This design was run with modified .lib files in place of the original ASAP7 PDK's. Gate delays, capacitances and power were changed (see the excerpt below), so these are not the results of the original ASAP7. The PDK's .lef, .gds and wire RC files are unchanged.

<file path="config.mk">
export PLATFORM = asap7
export DESIGN_NAME = fib_seq_gen
export DESIGN_NICKNAME = d
export VERILOG_FILES = /design/src/rtl/fib_pkg.sv /design/src/rtl/fib_adder.sv /design/src/rtl/fib_seq_gen.sv
export SDC_FILE = /design/constraint.sdc
export NUM_CORES = 1
export LEC_CHECK = 0
export ABC_AREA = 1
export BC_NLDM_LIB_FILES = /design/modified/asap7sc7p5t_AO_RVT_FF_nldm_211120.lib /design/modified/asap7sc7p5t_INVBUF_RVT_FF_nldm_220122.lib /design/modified/asap7sc7p5t_OA_RVT_FF_nldm_211120.lib /design/modified/asap7sc7p5t_SIMPLE_RVT_FF_nldm_211120.lib /design/modified/asap7sc7p5t_SEQ_RVT_FF_nldm_220123.lib
export BUFFER_PORTS_ARGS = -buffer_cell BUFx4_ASAP7_75t_R
export CAP_MARGIN = 20
export CORE_MARGIN = 1
export CORE_UTILIZATION = 55
export CORNER = BC
export CTS_CLUSTER_SIZE = 40
export DETAILED_ROUTE_END_ITERATION = 7
export HOLD_SLACK_MARGIN = 5.0
export PLACE_DENSITY = 0.8
export SLEW_MARGIN = 20
export SYNTH_ARGS = -nofsm -noshare
export SYNTH_HDL_FRONTEND = slang
export SYNTH_SLANG_ARGS = --single-unit
</file>
<file path="constraint.sdc">
# times in ps, capacitances in fF
create_clock -name clk -period 300 [get_ports clk]
set_input_delay 0 -clock clk [delete_from_list [all_inputs] [get_ports clk]]
set_output_delay 0 -clock clk [all_outputs]
set_load 5 [all_outputs]
</file>
<file path="src/rtl/fib_pkg.sv">
// Shared types and defaults for the word-parallel Fibonacci sequence generator.
package fib_pkg;

  localparam int unsigned FIB_WIDTH = 8;
  localparam int unsigned FIB_IDX_W = 6;

  typedef enum logic [1:0] {
    IDLE = 2'd0,
    RUN  = 2'd1,
    DONE = 2'd2
  } fib_state_t;

  // A start is honoured only when no sequence is streaming, and never alongside clear.
  function automatic logic fib_start_ok(input fib_state_t st, input logic start,
                                        input logic clear);
    return start && !clear && (st != RUN);
  endfunction

endpackage

</file>
<file path="src/rtl/fib_adder.sv">
// WIDTH-bit ripple-carry adder built from full-adder cells, with carry out.
module fib_adder #(
  parameter int unsigned WIDTH = 8
) (
  input  logic [WIDTH-1:0] a,
  input  logic [WIDTH-1:0] b,
  output logic [WIDTH-1:0] sum,
  output logic             cout
);

  always_comb begin
    logic carry;
    carry = 1'b0;
    sum   = '0;
    for (int unsigned i = 0; i < WIDTH; i++) begin
      sum[i] = a[i] ^ b[i] ^ carry;
      carry  = (a[i] & b[i]) | (a[i] & carry) | (b[i] & carry);
    end
    cout = carry;
  end

endmodule

</file>
<file path="src/rtl/fib_seq_gen.sv">
// Streams T0=seed0, T1=seed1, Tk=Tk-1+Tk-2 mod 2^WIDTH over valid/ready, with
// per-term and sticky overflow tracking and optional stop-on-overflow.
module fib_seq_gen
  import fib_pkg::*;
#(
  parameter int unsigned WIDTH       = FIB_WIDTH,
  parameter int unsigned IDX_W       = FIB_IDX_W,
  parameter bit          STOP_ON_OVF = 1'b0
) (
  input  logic             clk,
  input  logic             reset,
  input  logic             start,
  input  logic             clear,
  input  logic [WIDTH-1:0] seed0,
  input  logic [WIDTH-1:0] seed1,
  input  logic [IDX_W-1:0] n_target,
  input  logic             out_ready,
  output logic             out_valid,
  output logic [WIDTH-1:0] out_data,
  output logic [IDX_W-1:0] out_index,
  output logic             out_ovf,
  output logic             overflow,
  output logic             busy,
  output logic             done
);

  fib_state_t state, state_next;

  logic [WIDTH-1:0] a, b;
  logic             a_ovf, b_ovf;
  logic [IDX_W-1:0] idx, last;
  logic             ovf_sticky;

  logic [WIDTH-1:0] sum;
  logic             carry_out;

  logic load, advance, finish, stop_ovf, hs;

  fib_adder #(.WIDTH(WIDTH)) u_adder (
    .a    (a),
    .b    (b),
    .sum  (sum),
    .cout (carry_out)
  );

  assign hs = (state == RUN) && out_ready;

  always_ff @(posedge clk or posedge reset) begin
    if (reset) state <= IDLE;
    else       state <= state_next;
  end

  always_comb begin
    state_next = state;
    load       = 1'b0;
    advance    = 1'b0;
    finish     = 1'b0;
    stop_ovf   = 1'b0;
    if (clear) begin
      state_next = IDLE;
    end else begin
      unique case (state)
        IDLE, DONE: begin
          if (fib_start_ok(state, start, clear)) begin
            state_next = RUN;
            load       = 1'b1;
          end
        end
        RUN: begin
          if (hs) begin
            if (idx == last) begin
              state_next = DONE;
              finish     = 1'b1;
            end else if (STOP_ON_OVF && b_ovf) begin
              // The next term is already tainted: end here so it is never presented.
              state_next = DONE;
              stop_ovf   = 1'b1;
            end else begin
              advance = 1'b1;
            end
          end
        end
        default: state_next = IDLE;
      endcase
    end
  end

  always_ff @(posedge clk or posedge reset) begin
    if (reset) begin
      a          <= '0;
      b          <= '0;
      a_ovf      <= 1'b0;
      b_ovf      <= 1'b0;
      idx        <= '0;
      last       <= '0;
      ovf_sticky <= 1'b0;
    end else if (clear) begin
      a          <= '0;
      b          <= '0;
      a_ovf      <= 1'b0;
      b_ovf      <= 1'b0;
      idx        <= '0;
      last       <= '0;
      ovf_sticky <= 1'b0;
    end else if (load) begin
      a          <= seed0;
      b          <= seed1;
      a_ovf      <= 1'b0;
      b_ovf      <= 1'b0;
      idx        <= '0;
      last       <= n_target;
      ovf_sticky <= 1'b0;
    end else if (advance) begin
      a          <= b;
      a_ovf      <= b_ovf;
      b          <= sum;
      b_ovf      <= a_ovf | b_ovf | carry_out;
      idx        <= idx + IDX_W'(1);
      ovf_sticky <= ovf_sticky | a_ovf;
    end else if (finish) begin
      ovf_sticky <= ovf_sticky | a_ovf;
    end else if (stop_ovf) begin
      ovf_sticky <= 1'b1;
    end
  end

  // a/idx are left untouched on termination, so DONE keeps showing the last term.
  assign out_valid = (state == RUN);
  assign busy      = (state == RUN);
  assign done      = (state == DONE);
  assign out_data  = a;
  assign out_index = idx;
  assign out_ovf   = (state == RUN) && a_ovf;
  assign overflow  = ovf_sticky;

endmodule

</file>
<file path="asap7_excerpts/config.mk">
# Some lines of asap7/config.mk
# The design's config.mk overrides what is set with ?=.
export DONT_USE_CELLS          = *x1p*_ASAP7* *xp*_ASAP7*
export DONT_USE_CELLS          += SDF* ICG*
export MIN_ROUTING_LAYER       ?= M2
export MIN_CLK_ROUTING_LAYER   ?= M4
export MAX_ROUTING_LAYER       ?= M7
</file>
<file path="asap7_excerpts/tech.lef">
# Some lines of asap7/lef/asap7_tech_1x_201209.lef
LAYER M2
  TYPE ROUTING ;
  DIRECTION HORIZONTAL ;
  WIDTH 0.018 ;
  PITCH 0.045 0.036 ;
END M2
LAYER M3
  TYPE ROUTING ;
  DIRECTION VERTICAL ;
  PITCH 0.036 ;
  WIDTH 0.018 ;
END M3
LAYER M4
  TYPE ROUTING ;
  DIRECTION HORIZONTAL ;
  PITCH 0.048 ;
  WIDTH 0.024 ;
END M4
LAYER M5
  TYPE ROUTING ;
  DIRECTION VERTICAL ;
  PITCH 0.048 ;
  WIDTH 0.024 ;
END M5
LAYER M6
  TYPE ROUTING ;
  DIRECTION HORIZONTAL ;
  PITCH 0.064 ;
  WIDTH 0.032 ;
END M6
LAYER M7
  TYPE ROUTING ;
  DIRECTION VERTICAL ;
  PITCH 0.064 ;
  WIDTH 0.032 ;
  TYPE ROUTING ;
  DIRECTION VERTICAL ;
END M7
# Some lines of asap7/lef/asap7sc7p5t_28_R_1x_220121a.lef
SITE asap7sc7p5t
  CLASS CORE ;
  SIZE 0.054 BY 0.270 ;
END asap7sc7p5t
</file>
<file path="asap7_excerpts/setRC.tcl">
# Some lines of asap7/setRC.tcl
# kohm/um and fF/um, for estimates until the routed wires are extracted.
set_layer_rc -layer M2 -resistance 4.62311E-02 -capacitance 1.84542E-01
set_layer_rc -layer M3 -resistance 3.63251E-02 -capacitance 1.53955E-01
set_layer_rc -layer M4 -resistance 2.03083E-02 -capacitance 1.89434E-01
set_layer_rc -layer M5 -resistance 1.93005E-02 -capacitance 1.71593E-01
set_layer_rc -layer M6 -resistance 1.18619E-02 -capacitance 1.76146E-01
set_layer_rc -layer M7 -resistance 1.25311E-02 -capacitance 1.47030E-01
set_wire_rc -signal -resistance 3.23151E-02 -capacitance 1.73323E-01
set_wire_rc -clock -resistance 5.13971E-02 -capacitance 1.44549E-01
</file>
<file path="asap7_excerpts/modified/cells.lib">
/* Modified .lib (not the original ASAP7 values) */
/* An excerpt, not the whole library; the values are the modified ones that the flow read. Cells:
   for some kinds of gate, the type with the most total area after synthesis of run 1. It also
   covers part of the worst setup path after layout of run 1. Delay tables are given for some arcs
   of that path, cut to the rows and columns near its slews and loads. Of an arc's conditions, only
   those that set its delay on the path are kept. Further tables are examples, with their first few
   index points only. Units and nominal conditions, the same in each file, are given once.
   Everything else is left out. */
/* /design/modified/asap7sc7p5t_AO_RVT_FF_nldm_211120.lib (modified) */
library (asap7sc7p5t_AO_RVT_FF_nldm_211120) {
  delay_model : table_lookup;
  capacitive_load_unit (1,ff);
  leakage_power_unit : "1pW";
  time_unit : "1ps";
  voltage_unit : "1V";
  nom_voltage : 0.77;
  lu_table_template (delay_template_7x7_x1) {
    variable_1 : input_net_transition;
    variable_2 : total_output_net_capacitance;
  }
  cell (AO22x1_ASAP7_75t_R) {
    area : 0.13122;
    leakage_power () {
      value : 44.5641;
    }
    pin (Y) {
      direction : output;
      function : "(A1 * A2) + (B1 * B2)";
      max_capacitance : 46.08;
      timing () {
        related_pin : "A1";
        timing_sense : positive_unate;
        timing_type : combinational;
        cell_rise (delay_template_7x7_x1) {
          index_1 ("5, 10, 20");
          index_2 ("0.72, 1.44");
          values ( \
            "10.8941, 12.6361", \
            "11.5691, 13.3089", \
            "12.8445, 14.5925" \
          );
        }
      }
    }
    pin (A1) {
      direction : input;
      capacitance : 0.41097;
    }
    pin (A2) {
      direction : input;
      capacitance : 0.446582;
    }
    pin (B1) {
      direction : input;
      capacitance : 0.435091;
    }
    pin (B2) {
      direction : input;
      capacitance : 0.461468;
    }
  }
}
/* /design/modified/asap7sc7p5t_INVBUF_RVT_FF_nldm_220122.lib (modified) */
library (asap7sc7p5t_INVBUF_RVT_FF_nldm_211120) {
  lu_table_template (delay_template_7x7_x1) {
    variable_1 : input_net_transition;
    variable_2 : total_output_net_capacitance;
  }
  cell (BUFx6f_ASAP7_75t_R) {
    area : 0.1458;
    leakage_power () {
      value : 101.763;
    }
    pin (Y) {
      direction : output;
      function : "A";
      max_capacitance : 184.32;
      timing () {
        related_pin : "A";
        timing_sense : positive_unate;
        timing_type : combinational;
        cell_rise (delay_template_7x7_x1) {
          index_1 ("5, 10");
          index_2 ("2.88, 5.76, 11.52");
          values ( \
            "9.16727, 10.5602, 12.969", \
            "10.4593, 11.8451, 14.233" \
          );
        }
      }
    }
    pin (A) {
      direction : input;
      capacitance : 1.31983;
    }
  }
  cell (INVx1_ASAP7_75t_R) {
    area : 0.04374;
    leakage_power () {
      value : 14.025;
    }
    pin (Y) {
      direction : output;
      function : "!A";
      max_capacitance : 46.08;
      timing () {
        related_pin : "A";
        timing_sense : negative_unate;
        timing_type : combinational;
        cell_fall (delay_template_7x7_x1) {
          index_1 ("20, 40");
          index_2 ("1.44, 2.88");
          values ( \
            "7.51855, 10.6256", \
            "9.63236, 13.8338" \
          );
        }
      }
    }
    pin (A) {
      direction : input;
      capacitance : 0.656367;
    }
  }
}
/* /design/modified/asap7sc7p5t_OA_RVT_FF_nldm_211120.lib (modified) */
library (asap7sc7p5t_OA_RVT_FF_nldm_211120) {
  lu_table_template (delay_template_7x7_x1) {
    variable_1 : input_net_transition;
    variable_2 : total_output_net_capacitance;
  }
  power_lut_template (power_template_7x7_x1) {
    variable_1 : input_transition_time;
    variable_2 : total_output_net_capacitance;
  }
  cell (OAI21x1_ASAP7_75t_R) {
    area : 0.11664;
    leakage_power () {
      value : 48.5345;
    }
    pin (Y) {
      direction : output;
      function : "(!A1 * !A2) + (!B)";
      max_capacitance : 46.08;
      timing () {
        related_pin : "B";
        timing_sense : negative_unate;
        timing_type : combinational;
        when : "(!A1 * A2)";
        cell_rise (delay_template_7x7_x1) {
          index_1 ("5, 10");
          index_2 ("0.72, 1.44");
          values ( \
            "3.02525, 3.71458", \
            "3.86614, 4.74193" \
          );
        }
      }
      internal_power () {
        related_pin : "B";
        when : "(!A1 * A2)";
        rise_power (power_template_7x7_x1) {
          index_1 ("5, 10");
          index_2 ("0.72, 1.44");
          values ( \
            "0.403498, 0.4113", \
            "0.39415, 0.398858" \
          );
        }
      }
    }
    pin (A1) {
      direction : input;
      capacitance : 0.9418;
    }
    pin (A2) {
      direction : input;
      capacitance : 0.819979;
    }
    pin (B) {
      direction : input;
      capacitance : 1.04796;
    }
  }
}
/* /design/modified/asap7sc7p5t_SIMPLE_RVT_FF_nldm_211120.lib (modified) */
library (asap7sc7p5t_SIMPLE_RVT_FF_nldm_250407) {
  lu_table_template (delay_template_7x7) {
    variable_1 : input_net_transition;
    variable_2 : total_output_net_capacitance;
  }
  power_lut_template (power_template_7x7) {
    variable_1 : input_transition_time;
    variable_2 : total_output_net_capacitance;
  }
  cell (AND2x2_ASAP7_75t_R) {
    area : 0.08748;
    cell_leakage_power : 43.867;
    leakage_power () {
      value : 43.867;
    }
    pin (Y) {
      direction : output;
      function : "(A * B)";
      max_capacitance : 92.16;
      timing () {
        related_pin : "A";
        timing_sense : positive_unate;
        timing_type : combinational;
        cell_rise (delay_template_7x7) {
          index_1 ("5, 10");
          index_2 ("1.44, 2.88, 5.76");
          values ( \
            "10.7017, 12.5341, 15.6951", \
            "11.416, 13.2467, 16.4035" \
          );
        }
      }
      internal_power () {
        related_pin : "B";
        rise_power (power_template_7x7) {
          index_1 ("5, 10, 20");
          index_2 ("1.44, 2.88");
          values ( \
            "0.577474, 0.596758", \
            "0.568742, 0.585598", \
            "0.557753, 0.568179" \
          );
        }
      }
    }
    pin (A) {
      direction : input;
      capacitance : 0.401524;
    }
    pin (B) {
      direction : input;
      capacitance : 0.409678;
    }
  }
  cell (FAx1_ASAP7_75t_R) {
    area : 0.20412;
    cell_leakage_power : 85.8037;
    leakage_power () {
      value : 85.8037;
    }
    pin (CON) {
      direction : output;
      function : "(!A * !B) + (!A * !CI) + (!B * !CI)";
      max_capacitance : 46.08;
      timing () {
        related_pin : "CI";
        timing_sense : negative_unate;
        timing_type : combinational;
        when : "(!A * B)";
        cell_rise (delay_template_7x7) {
          index_1 ("10, 20, 40, 80");
          index_2 ("0.72, 1.44, 2.88, 5.76");
          values ( \
            "15.7942, 19.936, 28.0191, 43.9009", \
            "19.0608, 23.184, 31.2755, 47.2153", \
            "24.4199, 29.4337, 38.0064, 53.9536", \
            "31.64, 38.2154, 49.3109, 67.6177" \
          );
        }
      }
    }
    pin (SN) {
      direction : output;
      function : "(A * B * !CI) + (A * !B * CI) + (!A * B * CI) + (!A * !B * !CI)";
      max_capacitance : 46.08;
    }
    pin (A) {
      direction : input;
      capacitance : 1.81852;
    }
    pin (B) {
      direction : input;
      capacitance : 1.99536;
    }
    pin (CI) {
      direction : input;
      capacitance : 1.46965;
    }
  }
  cell (NAND2x1_ASAP7_75t_R) {
    area : 0.08748;
    cell_leakage_power : 27.7487;
    leakage_power () {
      value : 27.7487;
    }
    pin (Y) {
      direction : output;
      function : "(!A) + (!B)";
      max_capacitance : 46.08;
      timing () {
        related_pin : "A";
        timing_sense : negative_unate;
        timing_type : combinational;
        cell_rise (delay_template_7x7) {
          index_1 ("5, 10");
          index_2 ("0.72, 1.44, 2.88");
          values ( \
            "9.61613, 12.0989, 16.9251", \
            "11.6485, 14.1462, 19.0052" \
          );
        }
      }
    }
    pin (A) {
      direction : input;
      capacitance : 0.722917;
    }
    pin (B) {
      direction : input;
      capacitance : 0.723969;
    }
  }
  cell (NOR2x1_ASAP7_75t_R) {
    area : 0.08748;
    cell_leakage_power : 33.4872;
    leakage_power () {
      value : 33.4872;
    }
    pin (Y) {
      direction : output;
      function : "(!A * !B)";
      max_capacitance : 46.08;
      timing () {
        related_pin : "A";
        timing_sense : negative_unate;
        timing_type : combinational;
        cell_fall (delay_template_7x7) {
          index_1 ("10, 20, 40");
          index_2 ("0.72, 1.44, 2.88, 5.76");
          values ( \
            "9.66103, 11.7153, 15.6643, 23.3958", \
            "12.2761, 14.8802, 19.2476, 27.0265", \
            "15.8022, 19.2292, 24.9051, 34.1629" \
          );
        }
      }
    }
    pin (A) {
      direction : input;
      capacitance : 1.03497;
    }
    pin (B) {
      direction : input;
      capacitance : 1.04898;
    }
  }
  cell (TIEHIx1_ASAP7_75t_R) {
    area : 0.04374;
    cell_leakage_power : 0.510259;
    leakage_power () {
      value : 0.510259;
    }
    pin (H) {
      direction : output;
      function : "1";
    }
  }
  cell (XNOR2x2_ASAP7_75t_R) {
    area : 0.16038;
    pin (Y) {
      direction : output;
      function : "(A * B) + (!A * !B)";
      max_capacitance : 92.16;
      timing () {
        related_pin : "A";
        timing_sense : negative_unate;
        timing_type : combinational;
        when : "!B";
        cell_fall (delay_template_7x7) {
          index_1 ("20, 40");
          index_2 ("1.44, 2.88");
          values ( \
            "30.4921, 33.2627", \
            "33.9926, 36.7636" \
          );
        }
      }
    }
    pin (A) {
      direction : input;
      capacitance : 0.81168;
    }
    pin (B) {
      direction : input;
      capacitance : 0.760755;
    }
  }
  cell (XOR2x2_ASAP7_75t_R) {
    area : 0.16038;
    cell_leakage_power : 53.6248;
    leakage_power () {
      value : 53.6248;
    }
    pin (Y) {
      direction : output;
      function : "(A * !B) + (!A * B)";
      max_capacitance : 92.16;
    }
    pin (A) {
      direction : input;
      capacitance : 0.746869;
    }
    pin (B) {
      direction : input;
      capacitance : 0.811305;
    }
  }
}
/* /design/modified/asap7sc7p5t_SEQ_RVT_FF_nldm_220123.lib (modified) */
library (asap7sc7p5t_SEQ_RVT_FF_nldm_220123) {
  lu_table_template (delay_template_7x7) {
    variable_1 : input_net_transition;
    variable_2 : total_output_net_capacitance;
  }
  power_lut_template (passive_power_template_7x1) {
    variable_1 : input_transition_time;
  }
  cell (DFFASRHQNx1_ASAP7_75t_R) {
    area : 0.37908;
    leakage_power () {
      value : 131.563;
    }
    pin (QN) {
      direction : output;
      function : "IQN";
      max_capacitance : 46.08;
      timing () {
        related_pin : "CLK";
        timing_sense : non_unate;
        timing_type : rising_edge;
        cell_rise (delay_template_7x7) {
          index_1 ("5, 10, 20");
          index_2 ("1.44, 2.88, 5.76");
          values ( \
            "26.3093, 30.0985, 36.3892", \
            "27.3007, 31.0917, 37.3811", \
            "29.061, 32.8517, 39.1431" \
          );
        }
      }
    }
    pin (CLK) {
      direction : input;
      capacitance : 0.503152;
      internal_power () {
        when : "(!D * !RESETN * !SETN * !QN)";
        rise_power (passive_power_template_7x1) {
          index_1 ("5, 10");
          values ( \
            "0.297705, 0.293397" \
          );
        }
      }
    }
    pin (D) {
      direction : input;
      capacitance : 0.623429;
    }
    pin (RESETN) {
      direction : input;
      capacitance : 0.802909;
    }
    pin (SETN) {
      direction : input;
      capacitance : 1.16446;
    }
    ff (IQN,IQNN) {
      clear : "!SETN";
      clocked_on : "CLK";
      next_state : "!D";
      preset : "!RESETN";
    }
  }
}
</file>
(results with the modified .lib)
# Word level (Yosys, flattened, before mapping)
# Cells that the tools add are included.
# classes
addsub	1
multipliers	0
div	0
order_cmp	0
n_eq_ne	7
shift	0
n_mux	37
n_bitwise	54
reduce_logical	11
# op_table
op	n
$mux 8	6
$mux 6	5
$and 1x1->1	22
$mux 1	21
$or 1x1->1	17
$xor 1x1->1	15
$mux 2	4
$add 6x1->6 const B	1
$eq 6x6->1	1
$ne 3x2->1 const B	2
$logic_and 1x1->1	4
$pmux 2 s2	1
$reduce_bool 4->1	1
$ne 3x3->1 const B	1
$reduce_and 3->1	1
$reduce_bool 3->1	1
$eq 2x1->1 const B	1
$eq 2x2->1 const B	1
$logic_not 2->1	1
$ne 2x1->1 const B	1
$reduce_bool 2->1	1
$reduce_or 2->1	1
$logic_not 1->1	1
# totals
regBits	33
latch_bits	0
ramBits	0
mem_bits_ro	0
in_bits	27
output_inout_bits	19
elab_cells	118
memories	0

# Logic depth before layout (Yosys ltp)
# Gate-level depths: netlist of run 1.
# logic_depth
ltp_word	26
ltp_mapped	16

# Cells and area by module
# A second synthesis of run 1 with hierarchy kept.
# hier_totals
cells_unflattened	231
area_unflattened_um2	30.749
# by_module_without_submodules
module	n_inst	cells_each	area_per_inst_um2	seq_area_each_um2
fib_seq_gen	1	208	28.446	12.510
fib_adder	1	23	2.304	0.000

# Worst setup path after synthesis of run 1
# OpenSTA, ideal clock, no wires.
# synth_path
path_kind	reg-to-reg
start	register a[0], in the netlist out_data[0]
end	register b[7]
arrival_ps	235.5
required_time_ps	290.4
slack_ps	54.9
path_stages_with_launch	17
path_buffers	0
cell_sequence	DFFASRHQNx1 > NOR2x1 > FAx1 > INVx1 > FAx1 > INVx1 > FAx1 > INVx1 > FAx1 > INVx1 > FAx1 > INVx1 > FAx1 > XNOR2x2 > OA21x2 > OAI21x1 > OAI21x1
# synth_between
elab_chain_cells	23
# synth_lines
item	line_no	source
start: declaration	fib_seq_gen.sv:29	logic [WIDTH-1:0] a, b;
start signal: assignment	fib_seq_gen.sv:90	a <= '0;
start signal: assignment	fib_seq_gen.sv:98	a <= '0;
start signal: assignment	fib_seq_gen.sv:106	a <= seed0;
$and 1x1->1 (*)	fib_adder.sv:17	carry = (a[i] & b[i]) | (a[i] & carry) | (b[i] & carry);
$and 1x1->1	fib_adder.sv:17	
$or 1x1->1	fib_adder.sv:17	
$or 1x1->1 (*)	fib_adder.sv:17	
$and 1x1->1	fib_adder.sv:17	
$or 1x1->1	fib_adder.sv:17	
$or 1x1->1 (*)	fib_adder.sv:17	
$and 1x1->1	fib_adder.sv:17	
(+7 left out)	-	
$or 1x1->1 (*)	fib_adder.sv:17	
$and 1x1->1	fib_adder.sv:17	
$or 1x1->1	fib_adder.sv:17	
$or 1x1->1 (*)	fib_adder.sv:17	
$xor 1x1->1 (*)	fib_adder.sv:16	sum[i] = a[i] ^ b[i] ^ carry;
$mux 8 (*)	fib_seq_gen.sv:113	end else if (advance) begin
$mux 8 (*)	fib_seq_gen.sv:105	end else if (load) begin
$mux 8 (*)	fib_seq_gen.sv:97	end else if (clear) begin
end signal: assignment	fib_seq_gen.sv:116	b <= sum;
end: declaration	fib_seq_gen.sv:29	
# Mark *: on every way between the ends. The rest lies on a longest branch, timed or not. The select of a mux whose other input is x is not followed.
# A chain may end at the register's enable or synchronous reset.

# Final worst setup path of run 1
# Same ends and word-level chain as after synthesis.

# Use of the excerpt's cells after synthesis of run 1
# synth_cells_by_type
cell	n	total_area_um2
DFFASRHQNx1	33	12.510
OAI21x1	40	4.666
AND2x2	23	2.012
INVx1	45	1.968
NOR2x1	16	1.400
FAx1	6	1.225
XOR2x2	5	0.802
AO22x1	6	0.787
BUFx6f	4	0.583
XNOR2x2	2	0.321
NAND2x1	3	0.262
TIEHIx1	1	0.044
other types (19)	60	6.692
total	244	33.272

# Slew, load and delay along the final worst setup path of run 1
# With extracted wires. A load is pins plus wire; the timer also models wire resistance, so a delay can differ from the table's value at that load.
# layout_launch
path_kind	reg-to-reg
launch_clk_at_ps	30.3
# layout_path_arcs
cell	arc	edge_in_out	wire_delay_in_ps	input_transition_ps	fanout	load_fF	cell_delay_ps	t_out_ps
DFFASRHQNx1	CLK->QN	rise->rise	0.0	19.7	4	3.35	33.7	64.0
NOR2x1	A->Y	rise->fall	0.3	20.0	2	2.71	18.6	82.9
FAx1	CI->CON	fall->rise	0.3	22.7	1	0.89	20.8	104.0
INVx1	A->Y	rise->fall	0.1	30.6	1	1.95	9.8	113.9
FAx1	CI->CON	fall->rise	0.3	12.8	1	0.71	16.7	130.8
INVx1	A->Y	rise->fall	0.0	26.8	1	1.64	8.6	139.5
FAx1	CI->CON	fall->rise	0.1	10.9	1	0.76	16.3	155.9
INVx1	A->Y	rise->fall	0.0	26.8	1	1.71	8.8	164.8
FAx1	CI->CON	fall->rise	0.2	11.2	1	0.73	16.2	181.2
INVx1	A->Y	rise->fall	0.0	26.6	1	1.51	8.3	189.5
FAx1	CI->CON	fall->rise	0.1	10.3	1	0.77	16.1	205.8
INVx1	A->Y	rise->fall	0.0	26.7	1	1.56	8.5	214.3
FAx1	CI->CON	fall->rise	0.1	10.5	2	1.88	22.5	236.9
XNOR2x2	A->Y	rise->fall	0.3	38.4	1	0.64	32.2	269.3
OA21x2	A1->Y	fall->fall	0.1	7.6	1	1.15	11.4	280.8
OAI21x1	B->Y	fall->rise	0.0	5.4	1	1.15	3.5	284.3
OAI21x1	B->Y	rise->fall	0.1	11.8	1	0.74	5.5	289.9
# layout_path_end
arrival_ps	290.0
required_time_ps	328.5
slack_ps	38.5

(results with the modified .lib)
==> results of run 1 <==
[layer usage]
metal / vias to the layer above / part of all wire, % / track usage, %
M1: 1002 / - / -
M2: 1372 / 34 / 19.3
M3: 150 / 52 / 19.0
M4: 38 / 9.2 / 2.35
M5: 0 / 4.7 / 3.06
M6: 0 / 0 / 0
M7: - / 0 / 0
[registers in the layout (all words and copies together) (netlist names)]
register / flops
a_ovf: 1
out_index: 6
out_data: 8
b_ovf: 1
last: 6
state: 2
overflow: 1
b: 8
[worst min-delay path, stage by stage]
cell and delay, ps:
BUFx2_ASAP7_75t_R 8, BUFx4_ASAP7_75t_R 13, BUFx2_ASAP7_75t_R 10, AND2x2_ASAP7_75t_R 9
OAI21x1_ASAP7_75t_R 5, OAI21x1_ASAP7_75t_R 3
[cell type report]
| class | instances | area share [%] |
|---|---|---|
| Clock buffer | 8 | 2.01 |
| Inverter | 50 | 5.08 |
| Multi-Input combinational cell | 147 | 37.5 |
| Sequential cell | 33 | 27.8 |
| Tap cell | 56 | 3.62 |
| Tie cell | 33 | 3.20 |
| Timing Repair Buffer | 108 | 20.8 |
[cells in the mapped netlist (5+ instances only)]
cell / number / area [um2]
FAx1_ASAP7_75t_R: 6 / 1.22
INVx1_ASAP7_75t_R: 45 / 1.97
OAI22x1_ASAP7_75t_R: 10 / 1.46
AO21x1_ASAP7_75t_R: 5 / 0.437
BUFx2_ASAP7_75t_R: 6 / 0.437
OAI21x1_ASAP7_75t_R: 40 / 4.67
AO22x1_ASAP7_75t_R: 6 / 0.787
DFFASRHQNx1_ASAP7_75t_R: 33 / 12.5
AND2x2_ASAP7_75t_R: 23 / 2.01
XOR2x2_ASAP7_75t_R: 5 / 0.802
AND3x1_ASAP7_75t_R: 15 / 1.31
NOR2x1_ASAP7_75t_R: 16 / 1.40
[metrics by stage]
step                std cells  hold WS [ps]  worst slack [ps]  utilization (%)
floorplan                 276          2.80              54.9                -
global placement          364          16.5              45.9             67.5
detailed placement        365          16.6              42.3             67.9
CTS                       434          5.07              39.9             77.1
global route              435          8.28              23.7             77.2
finish                    435          9.45              38.5             77.2
[worst max-delay path by stage]
| stage | startpoint | to | slack (ps) |
|---|---|---|---|
| detailed placement | out_data[0]$_DFFE_PP0P_ | b[7]$_DFFE_PP0P_ | 42 |
| global placement | out_data[0]$_DFFE_PP0P_ | b[7]$_DFFE_PP0P_ | 46 |
| CTS | out_data[0]$_DFFE_PP0P_ | b[7]$_DFFE_PP0P_ | 40 |
| global route | out_data[0]$_DFFE_PP0P_ | b[7]$_DFFE_PP0P_ | 24 |
| floorplan | out_data[0]$_DFFE_PP0P_ | b[7]$_DFFE_PP0P_ | 55 |
| finish | out_data[0]$_DFFE_PP0P_ | b[7]$_DFFE_PP0P_ | 39 |
[power breakdown]
part	switching [mW]	internal, mW	total [mW]
registers	0.0286	0.139	0.168
clock network	0.0570	0.0465	0.103
logic	0.137	0.104	0.241
[cell families after synthesis]
logic type | share of synthesized area [%]
compound gates | 27.1
buf+inv | 11.4
simple gates | 16.7
flops | 37.6
xor+xnor | 3.37
fa+ha+maj | 3.68
other cells | 0.131
[what timing repair did]
action | in CTS | in global routing
resized for setup | 0 | 0
setup endpoints to repair | 0 | 0
hold endpoints to repair | 28 | 1
hold buffers | 61 | 1
==> results, run 1 <==
- The run finished with clean final reports.
- The antenna cell count is 0.
- For the pin with the worst max-slew slack, the measured transition is 152 ps.
- The top cell types in the final layout, fill and taps aside, are BUFx2_ASAP7_75t_R (68), INVx1_ASAP7_75t_R (45), BUFx4_ASAP7_75t_R (45).
- The via-per-instance ratio is about 6.
- Global routing consumed, over all layers together, ~9% of the routing resources.
- Setup repair after global routing left no endpoint under its margin.
- The detail-routed net length per standard cell is about 1.5 um.
- The number of buffer cells added on primary ports is 45.
- The wire length reported by the detailed router is about 650 um.
- In this run the register-to-register setup slack is about 39 ps.
- The number of global-route vias before repair is roughly 2,600.
- Among all stages on the critical path, the largest delay is contributed by DFFASRHQNx1_ASAP7_75t_R.
- After synthesis the cells add up to around 33 um2.
- Leaving out fill and tap cells, the most frequent cell in the layout is BUFx2_ASAP7_75t_R.
- In the routed design, unresolved DRC markers number 0.
- Static timing analysis puts the maximum clock frequency at between 3000 and 4000 MHz.
- STA classifies the critical path startpoint as a flip-flop.
- The destination of the worst hold path is b[4]$_DFFE_PP0P_.
- In the synthesized netlist, the number of instances is between 200 and 250.
- The synthesized design contains 33 register bits.
- The maximum number of pins on one net before global-route repair is 34.
- The cell seen most often among critical-path stages is FAx1_ASAP7_75t_R.
- The clock passes through at most 2 buffers.
- The area of all sequential standard cells is between 10 and 15 um2.
- The largest vdd supply drop is 3430 uV.
- The first-pass GRT wire length is 1140 um.
- The tree is rooted in a BUFx2_ASAP7_75t_R.
- The depth of the CTS H-tree is 2.
- The number of fill cells is between 200 and 300.
- Routability-driven placement finished with a final weighted congestion of a little over 0.5.
- The clock latency reported for the late side of the worst-skew pair is about 30 ps.
- The classification of the worst-slack hold path is input port to flip-flop.
- The initial utilization of the core area, before any placement, comes to 57.0%.
- After clock tree synthesis, the clock-pin slew on the worst setup and hold paths is around 20 ps.
- The cell count along the critical path is 16.
- The count of maximum capacitance violations is 0.
- Once layout is done, the placed cells without fillers occupy between 40 and 50 um2.
- The share of async-settable or async-resettable flops after synthesis is between 90% and 100%.
- TritonCTS created 5 clock buffers.
- The share of the cycle needed by the critical path after routing is just under 90%.
- The number of optimization iterations in the first detailed-route pass is 3.
- The worst hold path begins at seed1[4].
- The tree built by TritonCTS fans out to 33 sinks.
- The total number of yosys warnings is 1.
- The final layout net count is around 410.
- In this design, the stage delay of the slowest critical-path cell is between 30 and 40 ps.
- The clock period could shrink to 261 ps.
- The site row count is 28.
- The area growth from synthesis to layout is 35.4%.
- The number of buffers inserted by post-CTS setup repair is 0.
- The total count of hold-check failures in the final report is 0.
- The detailed-routed wire length on M4 is 60 um.
- The floorplan step set the die height to ~10 um.
- The type of the worst setup path is flip-flop to flip-flop.
- The post-synthesis area per instance is 0.136 um2.
- The total negative slack is 0 ps.
- Wire segments on M3 add up to 338 um in the final route.
- The depth of the worst register-to-register path is 16.
- Measured along the x axis, the die boundary spans ~9.8 um.
- The number of different library cells used by synthesis comes to 31.
- The count of pins over their slew limit came to 0.
- Broken down by cell family, the worst path's largest delay share belongs to adder cells.
- The worst register-to-register path ends at b[7]$_DFFE_PP0P_.
- In this run the critical register-to-register path is launched from out_data[0]$_DFFE_PP0P_.
- TritonCTS built the clock tree.
- The detailed router finished its first iteration with 34 violations.
- The worst-path maximum fanout is 4.
- In this run the static leakage power is 11.9 nW.
- The required time at the endpoint of the critical path is 329 ps.
- Among all flip-flop cells after synthesis, the most frequent one is DFFASRHQNx1_ASAP7_75t_R.
- The residual overflow from global routing is 0.
- Walking the worst path, the cells encountered are NOR2x1 > FAx1 > INVx1 > FAx1 > INVx1 > FAx1 > INVx1 > FAx1 > INVx1 > FAx1 > INVx1 > FAx1 > XNOR2x2 > OA21x2 > OAI21x1 > OAI21x1.
- Setup violations remaining at the end of the flow were counted as 0.
- The routed length on M2 is ~220 um.
- The worst hold path passes through 6 cells.
- The detailed-route via count is 2,562.
- The clock arrives with about 2.8 ps of skew.
- The count of nets left with antenna violations once routing finished came out at 0.
- The floorplan step defined a core boundary enclosing 58.4 um2.
- Data arrives at the worst endpoint at a little under 300 ps.
- Summed over all nets, the half-perimeter wirelength after detailed placement is 448 um.
- The tightest slew margin relative to the limit is between 50 and 60%.
- The capturing element type of the critical path is a flip-flop.
- In the final layout, the multi-input gates occupy about 17 um2.
- The post-synthesis sequential area ratio is about 38%.
- The full die area is about 96 um2.
- The number of buffers and inverters on the critical path is 5.
- Summing all placed instances gives a cell area of 39.6 um2.
- between 40 and 50 I/O pins were placed.
- The overall power of the completed layout is 512 uW.
- The proportion of layout cells with a drive suffix above 1 is between 40 and 50%.
- The power density over the cells is between 10,000 and 15,000 nW/um2.
(Power assumes the default switching activity.)
==> run 2, diff against run 1 <==
--- a/config.mk
+++ b/config.mk
@@ -19,4 +19,6 @@
 export SLEW_MARGIN = 20
 export SYNTH_ARGS = -nofsm -noshare
 export SYNTH_HDL_FRONTEND = slang
+export SYNTH_HIERARCHICAL = 1
+export SYNTH_MINIMUM_KEEP_SIZE = 0
 export SYNTH_SLANG_ARGS = --single-unit
(results with the modified .lib)
==> run 2 against run 1 <==
Die area shrank 6.0%. Critical path type unchanged. Highest routed layer unchanged. Sequential power shrank 5%. Synthesized cell count shrank 5.3%.
==> results, run 2 <==
- The top cell types in the final layout, fill and taps aside, are BUFx2_ASAP7_75t_R (65), INVx1_ASAP7_75t_R (56), BUFx4_ASAP7_75t_R (45).
- The area of all sequential standard cells was 12.5 um2 (unchanged).
- The share of async-settable or async-resettable flops after synthesis was 100% (unchanged).
- The pre-CTS setup slack is 30.4 ps (-11.9 ps).
- The startpoint identified for the worst hold timing path is seed1[4].
- The all-layer global routing usage was 9.14% (+0.15 points).
- The number of optimization iterations in the first detailed-route pass is 3 (unchanged).
- The number of sinks handled by clock tree synthesis is 33 (unchanged).
- The depth of the CTS H-tree is 2 (unchanged).
- The instance area at placement is 37.4 um2 (-5.8%).
- The TritonCTS clock tree is built.
- The count of maximum capacitance violations is 0 (unchanged).
- The site row count was 27 (-3.6%).
- The post-synthesis sequential area ratio is 40.7% (+3.1 points).
- The final layout net count was 397 (-3.4%).
- The post-synthesis register bit count is 33 (unchanged).
- The clock-pin slew of the registers on the worst-case setup and hold paths was 20 ps (about the same).
- The die boundary width was 9.48 um (-3.1%).
- The number of buffer cells added on primary ports is 45 (unchanged).
- The post-layout minimum cycle time is 271 ps (+10.0 ps).
- The placed wire-length estimate after detailed placement is 408 um (-8.8%).
- The residual overflow from global routing came to 0 (unchanged).
- The reg-to-reg critical path startpoint is b[0]$_DFFE_PP0P_.
- The M3 demand-to-capacity share in global routing was 20.0% (+1.0 points).
- The routed length on M2 was 215 um (-4.0%).
- The total I/O pin count is 46 (unchanged).
- The detail-routed net length per standard cell is 1.48 um (-1.4%).
- The detailed-route via count is 2,400 (-6.3%).
- The master of the slowest instance on the critical path is FAx1_ASAP7_75t_R.
- The antenna cell count came to 0 (unchanged).
- The starting utilization of the core area came to 57.0% (about the same).
- The worst path arrival time was 293 ps (+3 ps).
- The die span in y is 9.48 um (-3.1%).
- The leakage power figure is 10.8 nW (-9.1%).
- STA classifies the critical path startpoint as a flip-flop.
- The flow ran to the end, and the final reports show no timing, DRC or antenna violations.
- The largest buffer count on any clock path is 2 (unchanged).
- The largest vdd supply drop was 2370 uV (-31%).
- The internal power is 246 uW (-15%).
- The number of fill cells is 260 (-6.8%).
- The area growth from synthesis to layout is 37.5%.
- The share of total power in the clock network came to 17.6% (-2.6 points).
- The M4 capacity usage during global routing came to 3.33% (+0.98 points).
- The number of failing setup endpoints in the final timing report is 0 (unchanged).
- By area the synthesized netlist is led by DFFASRHQNx1_ASAP7_75t_R (41%), OAI21x1_ASAP7_75t_R (11%), INVx1_ASAP7_75t_R (8.0%).
- The cell count after synthesis was 231 (-5.3%).
- The final standard cell area without fillers was 42.3 um2 (-6.2%).
- The combinational share of power is 48.5% (+1.5 points).
- The clock skew after layout was 3.27 ps (+0.430 ps).
- The total negative slack is 0 ps (unchanged).
- The count of cells resized by post-cts repair is 0 (unchanged).
- The required time at the endpoint of the critical path is 321 ps (-7 ps).
- The detailed-routed wire length on M4 was 51 um (-15%).
- The tightest slew margin relative to the limit came to 52.0% (-0.55 points).
- The number of global-route vias before repair is 2,475 (-4.5%).
- The number of distinct library cells after synthesis is 26 (-16%).
- The first-pass GRT wire length came to 1060 um (-7.2%).
- The switching part of the total is 47.7% (+4.3 points).
- The most common flop cell mapped by yosys is DFFASRHQNx1_ASAP7_75t_R.
- The smallest setup slack after layout is 28.5 ps (-10.0 ps).
- STA classifies the critical path endpoint as a flip-flop.
- The min-delay analysis places its worst path in the category input port to flip-flop.
- The worst-path maximum fanout is 3 (-1).
- The share of power burned in registers is 33.9% (+1.1 points).
- The power dissipated by switching net loads is 225 uW (+1.1%).
- The number of DRC violations after detailed-routing iteration 0 is 54 (+59%).
- In this run the clock root is driven by a BUFx2_ASAP7_75t_R.
- The wire length reported by the detailed router is 619 um (-5.2%).
- The highest clock rate is 3680 MHz (-3.7%).
- The area of the multi-input gates was 14.6 um2 (-14%).
- The post-synthesis area per instance is 0.133 um2 (-2.4%).
- In the post-synthesis netlist, the cell with the most instances is INVx1_ASAP7_75t_R.
- The global routing usage on M2 is 17.8% (-1.6 points).
- The launching instance or port of the critical path is b[0]$_DFFE_PP0P_.
- The share of Yosys cell area claimed by the top area cell type is 40.7% (+3.1 points).
- The detailed-routed wire length on M3 is 321 um (-5.0%).
- The full die area is 89.8 um2 (-6.0%).
- The core area is 53.9 um2 (-7.6%).
- Setup repair after global routing left no endpoint under its margin.
- The total CTS buffers is 5 (unchanged).
- The final-layout worst hold slack is 6.95 ps (-2.50 ps).
- The remaining design rule violation count is 0 (unchanged).
- The global routing stage identified its most utilized layer as M3.
- The count of pins over their slew limit is 0 (unchanged).
- The proportion of layout cells with a drive suffix above 1 came to 36.3% (-6.2 points).
- The combined area of all synthesized cells is 30.7 um2 (-7.6%).
- In the synthesized netlist, the cells that appear most often are INVx1_ASAP7_75t_R (56), DFFASRHQNx1_ASAP7_75t_R (33), OAI21x1_ASAP7_75t_R (28), AO21x1_ASAP7_75t_R (20), AOI22x1_ASAP7_75t_R (16).
- The cell that appears most often on the critical path is FAx1_ASAP7_75t_R.
- The signal on the critical path passes through INVx1 > AND2x2 > FAx1 > FAx1 > INVx1 > FAx1 > FAx1 > INVx1 > FAx1 > FAx1 > INVx1 > FAx1 > AOI22x1 > AO21x1 > OAI21x1.
- The most frequent standard cell in the layout excluding fill and tap cells is BUFx2_ASAP7_75t_R.
- The cell type with the highest aggregate area in the netlist is DFFASRHQNx1_ASAP7_75t_R.
- The delay of the slowest cell on the worst path is 38 ps (+4 ps).
- The remaining antenna violation count after routing is 0 (unchanged).
- The slew at the pin closest to its max-slew limit was 154 ps (+1.77 ps).
- The total count of hold-check failures in the final report came to 0 (unchanged).
- The number of buffer and inverter instances along the worst setup path came to 4 (-1).
- The cell family contributing the most delay on the critical path is adder cells.
- The clock latency reported for the late side of the worst-skew pair is 31 ps (about the same).
- The share of the cycle needed by the critical path after routing is 90.5% (+3.3 points).
- The power density over the cells was 11,100 nW/um2 (-2.0%).
- The maximum number of pins on one net before global-route repair is 34 (unchanged).
- The total number of yosys warnings is 33 (+32).
- The type of the worst setup path is flip-flop to flip-flop.
- The share of the core filled with cells in the final layout is 78.4% (+1.2 points).
- The via-per-instance ratio is 5.74 (-2.5%).
- The weighted congestion at the end of routability-driven global placement was 0.568 (+12%).
run 2: cell count changes after synthesis, sizes merged, moves of 2 or more:
cell / previous run / this run
AOI21: 2 / 4
XOR2: 5 / 2
OAI22: 10 / 2
OA21: 4 / 0
OR2: 0 / 4
AO21: 5 / 20
AND2: 24 / 9
OAI21: 40 / 28
AND3: 16 / 9
NOR2: 17 / 11
NAND2: 3 / 6
AOI22: 2 / 16
INV: 50 / 57
run 2: final cells by class:
class	count	area share (%)
multi-input cells	127	34.4
flip-flops and latches	33	29.6
tie cells	33	3.41
repair buffers	106	21.4
clock buffers	7	1.31
inverters	57	5.93
well taps	54	3.72
clock inverters	1	0.172
run 2: what timing repair did:
action,in CTS,in global routing
setup buffers,0,0
hold endpoints to repair,26,0
hold buffers,59,0
run 2: cells by family after synthesis:
family,share of synthesized area [%]
AOI/OAI and AO/OA,28.9
buffers and inverters,11.9
and+or+nand+nor,12.1
DFF,40.7
adders and majority gates,4.65
xor gates and xnor gates,1.61
other,0.142
run 2: worst paths after layout:
| check | end | slack (ps) | depth (start not counted) |
|---|---|---|---|
| worst max-delay path | b[7]$_DFFE_PP0P_ | 29 | 15 |
| worst min-delay path | b[4]$_DFFE_PP0P_ | 7 | 6 |
| worst max register to register | b[7]$_DFFE_PP0P_ | 29 | 15 |
| worst min register to register | out_data[6]$_DFFE_PP0P_ | 23 | 1 |
| max in group asynchronous | b[5]$_DFFE_PP0P_ | 261 | 2 |
| min in group asynchronous | b[0]$_DFFE_PP0P_ | 17 | 2 |
run 2: routing by layer:
metal	share of wire, %	vias to the layer above
M1	-	950
M2	35	1296
M3	52	124
M4	8.2	30
M5	4.8	0
M6	0	0
M7	0	-
run 2: through the flow:
stage | total power, mW | cells
floorplan | 0.337 | 263
detailed placement | 0.376 | 351
global route | 0.490 | 418
global placement | 0.372 | 351
finish | 0.471 | 418
CTS | 0.471 | 418
run 2: worst register-to-register path: stages, from the launching register on:
cell,delay [ps]
DFFASRHQNx1_ASAP7_75t_R,30
INVx1_ASAP7_75t_R,10
AND2x2_ASAP7_75t_R,12
FAx1_ASAP7_75t_R,20
FAx1_ASAP7_75t_R,20
INVx1_ASAP7_75t_R,10
FAx1_ASAP7_75t_R,18
FAx1_ASAP7_75t_R,22
INVx1_ASAP7_75t_R,9
FAx1_ASAP7_75t_R,21
FAx1_ASAP7_75t_R,19
INVx1_ASAP7_75t_R,10
FAx1_ASAP7_75t_R,38
AOI22x1_ASAP7_75t_R,8
AO21x1_ASAP7_75t_R,13
OAI21x1_ASAP7_75t_R,3
run 2: power groups by stage:
stage | registers (mW) | clock network (mW) | logic [mW]
global route | 0.162 | 0.0890 | 0.240
global placement | 0.162 | 0 | 0.210
finish | 0.160 | 0.0829 | 0.228
detailed placement | 0.163 | 0 | 0.213
floorplan | 0.160 | 0 | 0.177
CTS | 0.160 | 0.0839 | 0.228
==> run 3, diff against run 2 <==
--- a/config.mk
+++ b/config.mk
@@ -9,13 +9,15 @@
 export BC_NLDM_LIB_FILES = /design/modified/asap7sc7p5t_AO_RVT_FF_nldm_211120.lib /design/modified/asap7sc7p5t_INVBUF_RVT_FF_nldm_220122.lib /design/modified/asap7sc7p5t_OA_RVT_FF_nldm_211120.lib /design/modified/asap7sc7p5t_SIMPLE_RVT_FF_nldm_211120.lib /design/modified/asap7sc7p5t_SEQ_RVT_FF_nldm_220123.lib
 export BUFFER_PORTS_ARGS = -buffer_cell BUFx4_ASAP7_75t_R
 export CAP_MARGIN = 20
+export CELL_PAD_IN_SITES_DETAIL_PLACEMENT = 1
+export CELL_PAD_IN_SITES_GLOBAL_PLACEMENT = 1
 export CORE_MARGIN = 1
-export CORE_UTILIZATION = 55
+export CORE_UTILIZATION = 44
 export CORNER = BC
 export CTS_CLUSTER_SIZE = 40
 export DETAILED_ROUTE_END_ITERATION = 7
 export HOLD_SLACK_MARGIN = 5.0
-export PLACE_DENSITY = 0.8
+export PLACE_DENSITY_LB_ADDON = 0.1
 export SLEW_MARGIN = 20
 export SYNTH_ARGS = -nofsm -noshare
 export SYNTH_HDL_FRONTEND = slang
(results with the modified .lib)
==> run 3 against run 2 <==
Via count up 3.1%. Wire length up 5.8%. Final cell count is 0.72% higher. Non-clock buffer count down 2. Highest routed layer unchanged. Sequential share of layout area hardly changed. Clock power fell by 6.9%. Sequential cell count stayed put. Global-route usage fell by 1.3 points. Die area is 19% higher. Core utilization down 16 points. Total power shrank 1.4%.
==> results, run 3 (synthesis results as in run 2) <==
- Setup repair after global routing left no endpoint under its margin.
- The highest clock rate was 3700 MHz (+0.41%).
- The count of cells resized by post-cts repair is 0 (unchanged).
- The total negative slack was 0 ps (unchanged).
- The weighted congestion at the end of routability-driven global placement is 0.525 (-7.6%).
- The number of buffers inserted by post-CTS setup repair was 0 (unchanged).
- The final cell count without fillers was 421 (+0.72%).
- The full die area is 107 um2 (+19%).
- The placed wire-length estimate after detailed placement came to 437 um (+7.1%).
- The power dissipated by switching net loads was 220 uW (-2.3%).
- The die span in y is 10.4 um (+9.3%).
- The largest buffer count on any clock path is 2 (unchanged).
- The final-layout worst hold slack was 6.14 ps (-0.804 ps).
- The count of maximum capacitance violations is 0 (unchanged).
- The worst setup path is launched from a flip-flop.
- The number of global-route vias before repair is 2,498 (+0.93%).
- The clock-pin slew of the registers on the worst-case setup and hold paths is 19 ps (about the same).
- The die boundary width is 10.4 um (+9.3%).
- The root buffer cell is BUFx2_ASAP7_75t_R.
- The pre-CTS setup slack is 32.6 ps (+2.11 ps).
- The wire length reported by the detailed router is 655 um (+5.8%).
- The internal power is 245 uW (-0.65%).
- STA classifies the critical path endpoint as a flip-flop.
- The starting utilization of the core area is 45.6% (-11 points).
- The via-per-instance ratio was 5.88 (+2.3%).
- The number of sinks handled by clock tree synthesis is 33 (unchanged).
- The count of pins over their slew limit was 0 (unchanged).
- The smallest setup slack after layout was 29.6 ps (+1.10 ps).
- The proportion of layout cells with a drive suffix above 1 is 35.7% (-0.53 points).
- The post-layout minimum cycle time was 270 ps (-1.10 ps).
- The remaining antenna violation count after routing is 0 (unchanged).
- Leaving out fill and tap cells, the most frequent cells in the layout are BUFx2_ASAP7_75t_R (63), INVx1_ASAP7_75t_R (56), BUFx4_ASAP7_75t_R (45).
- The type of the worst setup path is flip-flop to flip-flop.
- The combinational share of power is 49.1% (+0.6 points).
- TritonCTS built the clock tree.
- The worst path arrival time is 290 ps (-2 ps).
- The first-pass GRT wire length is 1110 um (+5.5%).
- The cell count after placement is 357 (+1.7%).
- The depth of the CTS H-tree came to 2 (unchanged).
- The site row count is 30 (+11%).
- The total I/O pin count was 46 (unchanged).
- The all-layer global routing usage was 7.87% (-1.3 points).
- The leakage power figure is 10.8 nW (-0.52%).
- The share of total power in the clock network is 16.6% (-1.0 points).
- The area growth from synthesis to layout is 37.4%.
- The power density over the cells is 11,000 nW/um2 (-1.3%).
- The switching part of the total is 47.3% (-0.41 points).
- The core area is 67.4 um2 (+25%).
- The total count of hold-check failures in the final report is 0 (unchanged).
- The required time at the endpoint of the critical path is 320 ps (about the same).
- The residual overflow from global routing is 0 (unchanged).
- The detail-routed net length per standard cell came to 1.56 um (+5.1%).
- The share of power burned in registers is 34.3% (+0.4 points).
- The instance area at placement is 37.5 um2 (+0.47%).
- The maximum number of pins on one net before global-route repair is 34 (unchanged).
- The library cell used most frequently in the layout, excluding fill and tap cells, is BUFx2_ASAP7_75t_R.
- The clock skew after layout is 3.23 ps (-0.0364 ps).
- The detailed-route via count is 2,474 (+3.1%).
- The reg-to-reg setup timing slack is 30 ps (about the same).
- The clock latency reported for the late side of the worst-skew pair came to 30 ps (about the same).
- The total CTS buffers came to 5 (unchanged).
- The tightest slew margin relative to the limit came to 44.6% (-7.3 points).
- The number of failing setup endpoints in the final timing report is 0 (unchanged).
- The number of buffer cells added on primary ports was 45 (unchanged).
- The flow ran to the end, and the final reports show no timing, DRC or antenna violations.
- The number of DRC violations after detailed-routing iteration 0 was 14 (-74%).
- The slew at the pin closest to its max-slew limit is 177 ps (+23.4 ps).
- The antenna cell count is 0 (unchanged).
- The classification of the worst-slack hold path is input port to flip-flop.
- The final layout net count is 395 (-0.50%).
- The final standard cell area without fillers is 42.2 um2 (-0.10%).
- The share of the cycle needed by the critical path after routing is 90.1% (-0.37 points).
- The number of optimization iterations in the first detailed-route pass was 3 (unchanged).
- The largest vdd supply drop is 2230 uV (-6.1%).
- The worst-path maximum fanout was 3 (unchanged).
- The remaining design rule violation count is 0 (unchanged).
## run 3: cell count changes in the layout (fill, tap and decap cells not counted), sizes merged
cell,before,now
INV,58,57
BUF,113,111
## run 3: critical path, stage by stage (launching register included)
cell and delay [ps]:
DFFASRHQNx1_ASAP7_75t_R 29, INVx1_ASAP7_75t_R 10, AND2x2_ASAP7_75t_R 12, FAx1_ASAP7_75t_R 19
FAx1_ASAP7_75t_R 20, INVx1_ASAP7_75t_R 9, FAx1_ASAP7_75t_R 18, FAx1_ASAP7_75t_R 21
INVx1_ASAP7_75t_R 9, FAx1_ASAP7_75t_R 21, FAx1_ASAP7_75t_R 20, INVx1_ASAP7_75t_R 10
FAx1_ASAP7_75t_R 38, AOI22x1_ASAP7_75t_R 8, AO21x1_ASAP7_75t_R 13, OAI21x1_ASAP7_75t_R 4
## run 3: cell type report
type / count / area, um2
inverter: 57 / 2.51
multi-input combinational: 127 / 14.6
fill: 542 / 25.1
sequential: 33 / 12.5
timing repair buffer: 104 / 8.92
tie: 33 / 1.44
tap: 60 / 1.75
clock buffer: 7 / 0.554
## run 3: timing repair
action,in CTS,in global routing
setup endpoints to repair,0,0
hold endpoints to repair,26,0
hold buffers,57,0
## run 3: final timing paths
kind / from / to / cells after the start
max: b[0]$_DFFE_PP0P_ / b[7]$_DFFE_PP0P_ / 15
min in group asynchronous: reset / b[0]$_DFFE_PP0P_ / 2
max in group asynchronous: reset / out_data[1]$_DFFE_PP0P_ / 2
min: clear / out_index[2]$_DFFE_PP0P_ / 5
min reg2reg: out_data[2]$_DFFE_PP0P_ / out_data[2]$_DFFE_PP0P_ / 1
max reg2reg: b[0]$_DFFE_PP0P_ / b[7]$_DFFE_PP0P_ / 15
## run 3: per-layer routing
metal | GRT usage, % | up-vias | wire length [um]
M7 | 0 | - | 0
M6 | 0 | 0 | 0
M5 | 2.44 | 0 | 23
M4 | 2.79 | 31 | 48
M3 | 17.1 | 127 | 339
M2 | 15.8 | 1370 | 243
M1 | - | 946 | -
## run 3: per-stage QoR
step	total power [mW]	utilization (%)
after floorplan	0.337	-
final	0.465	62.7
after global placement	0.375	55.7
after detailed placement	0.377	55.7
after global routing	0.485	62.7
after CTS	0.468	62.7
## run 3: power by group through the flow
stage               sequential, mW  combinational, mW  clock (mW)
floorplan                    0.160              0.177           0
global placement             0.162              0.212           0
detailed placement           0.163              0.214           0
CTS                          0.160              0.228      0.0797
global route                 0.162              0.240      0.0836
finish                       0.159              0.228      0.0772
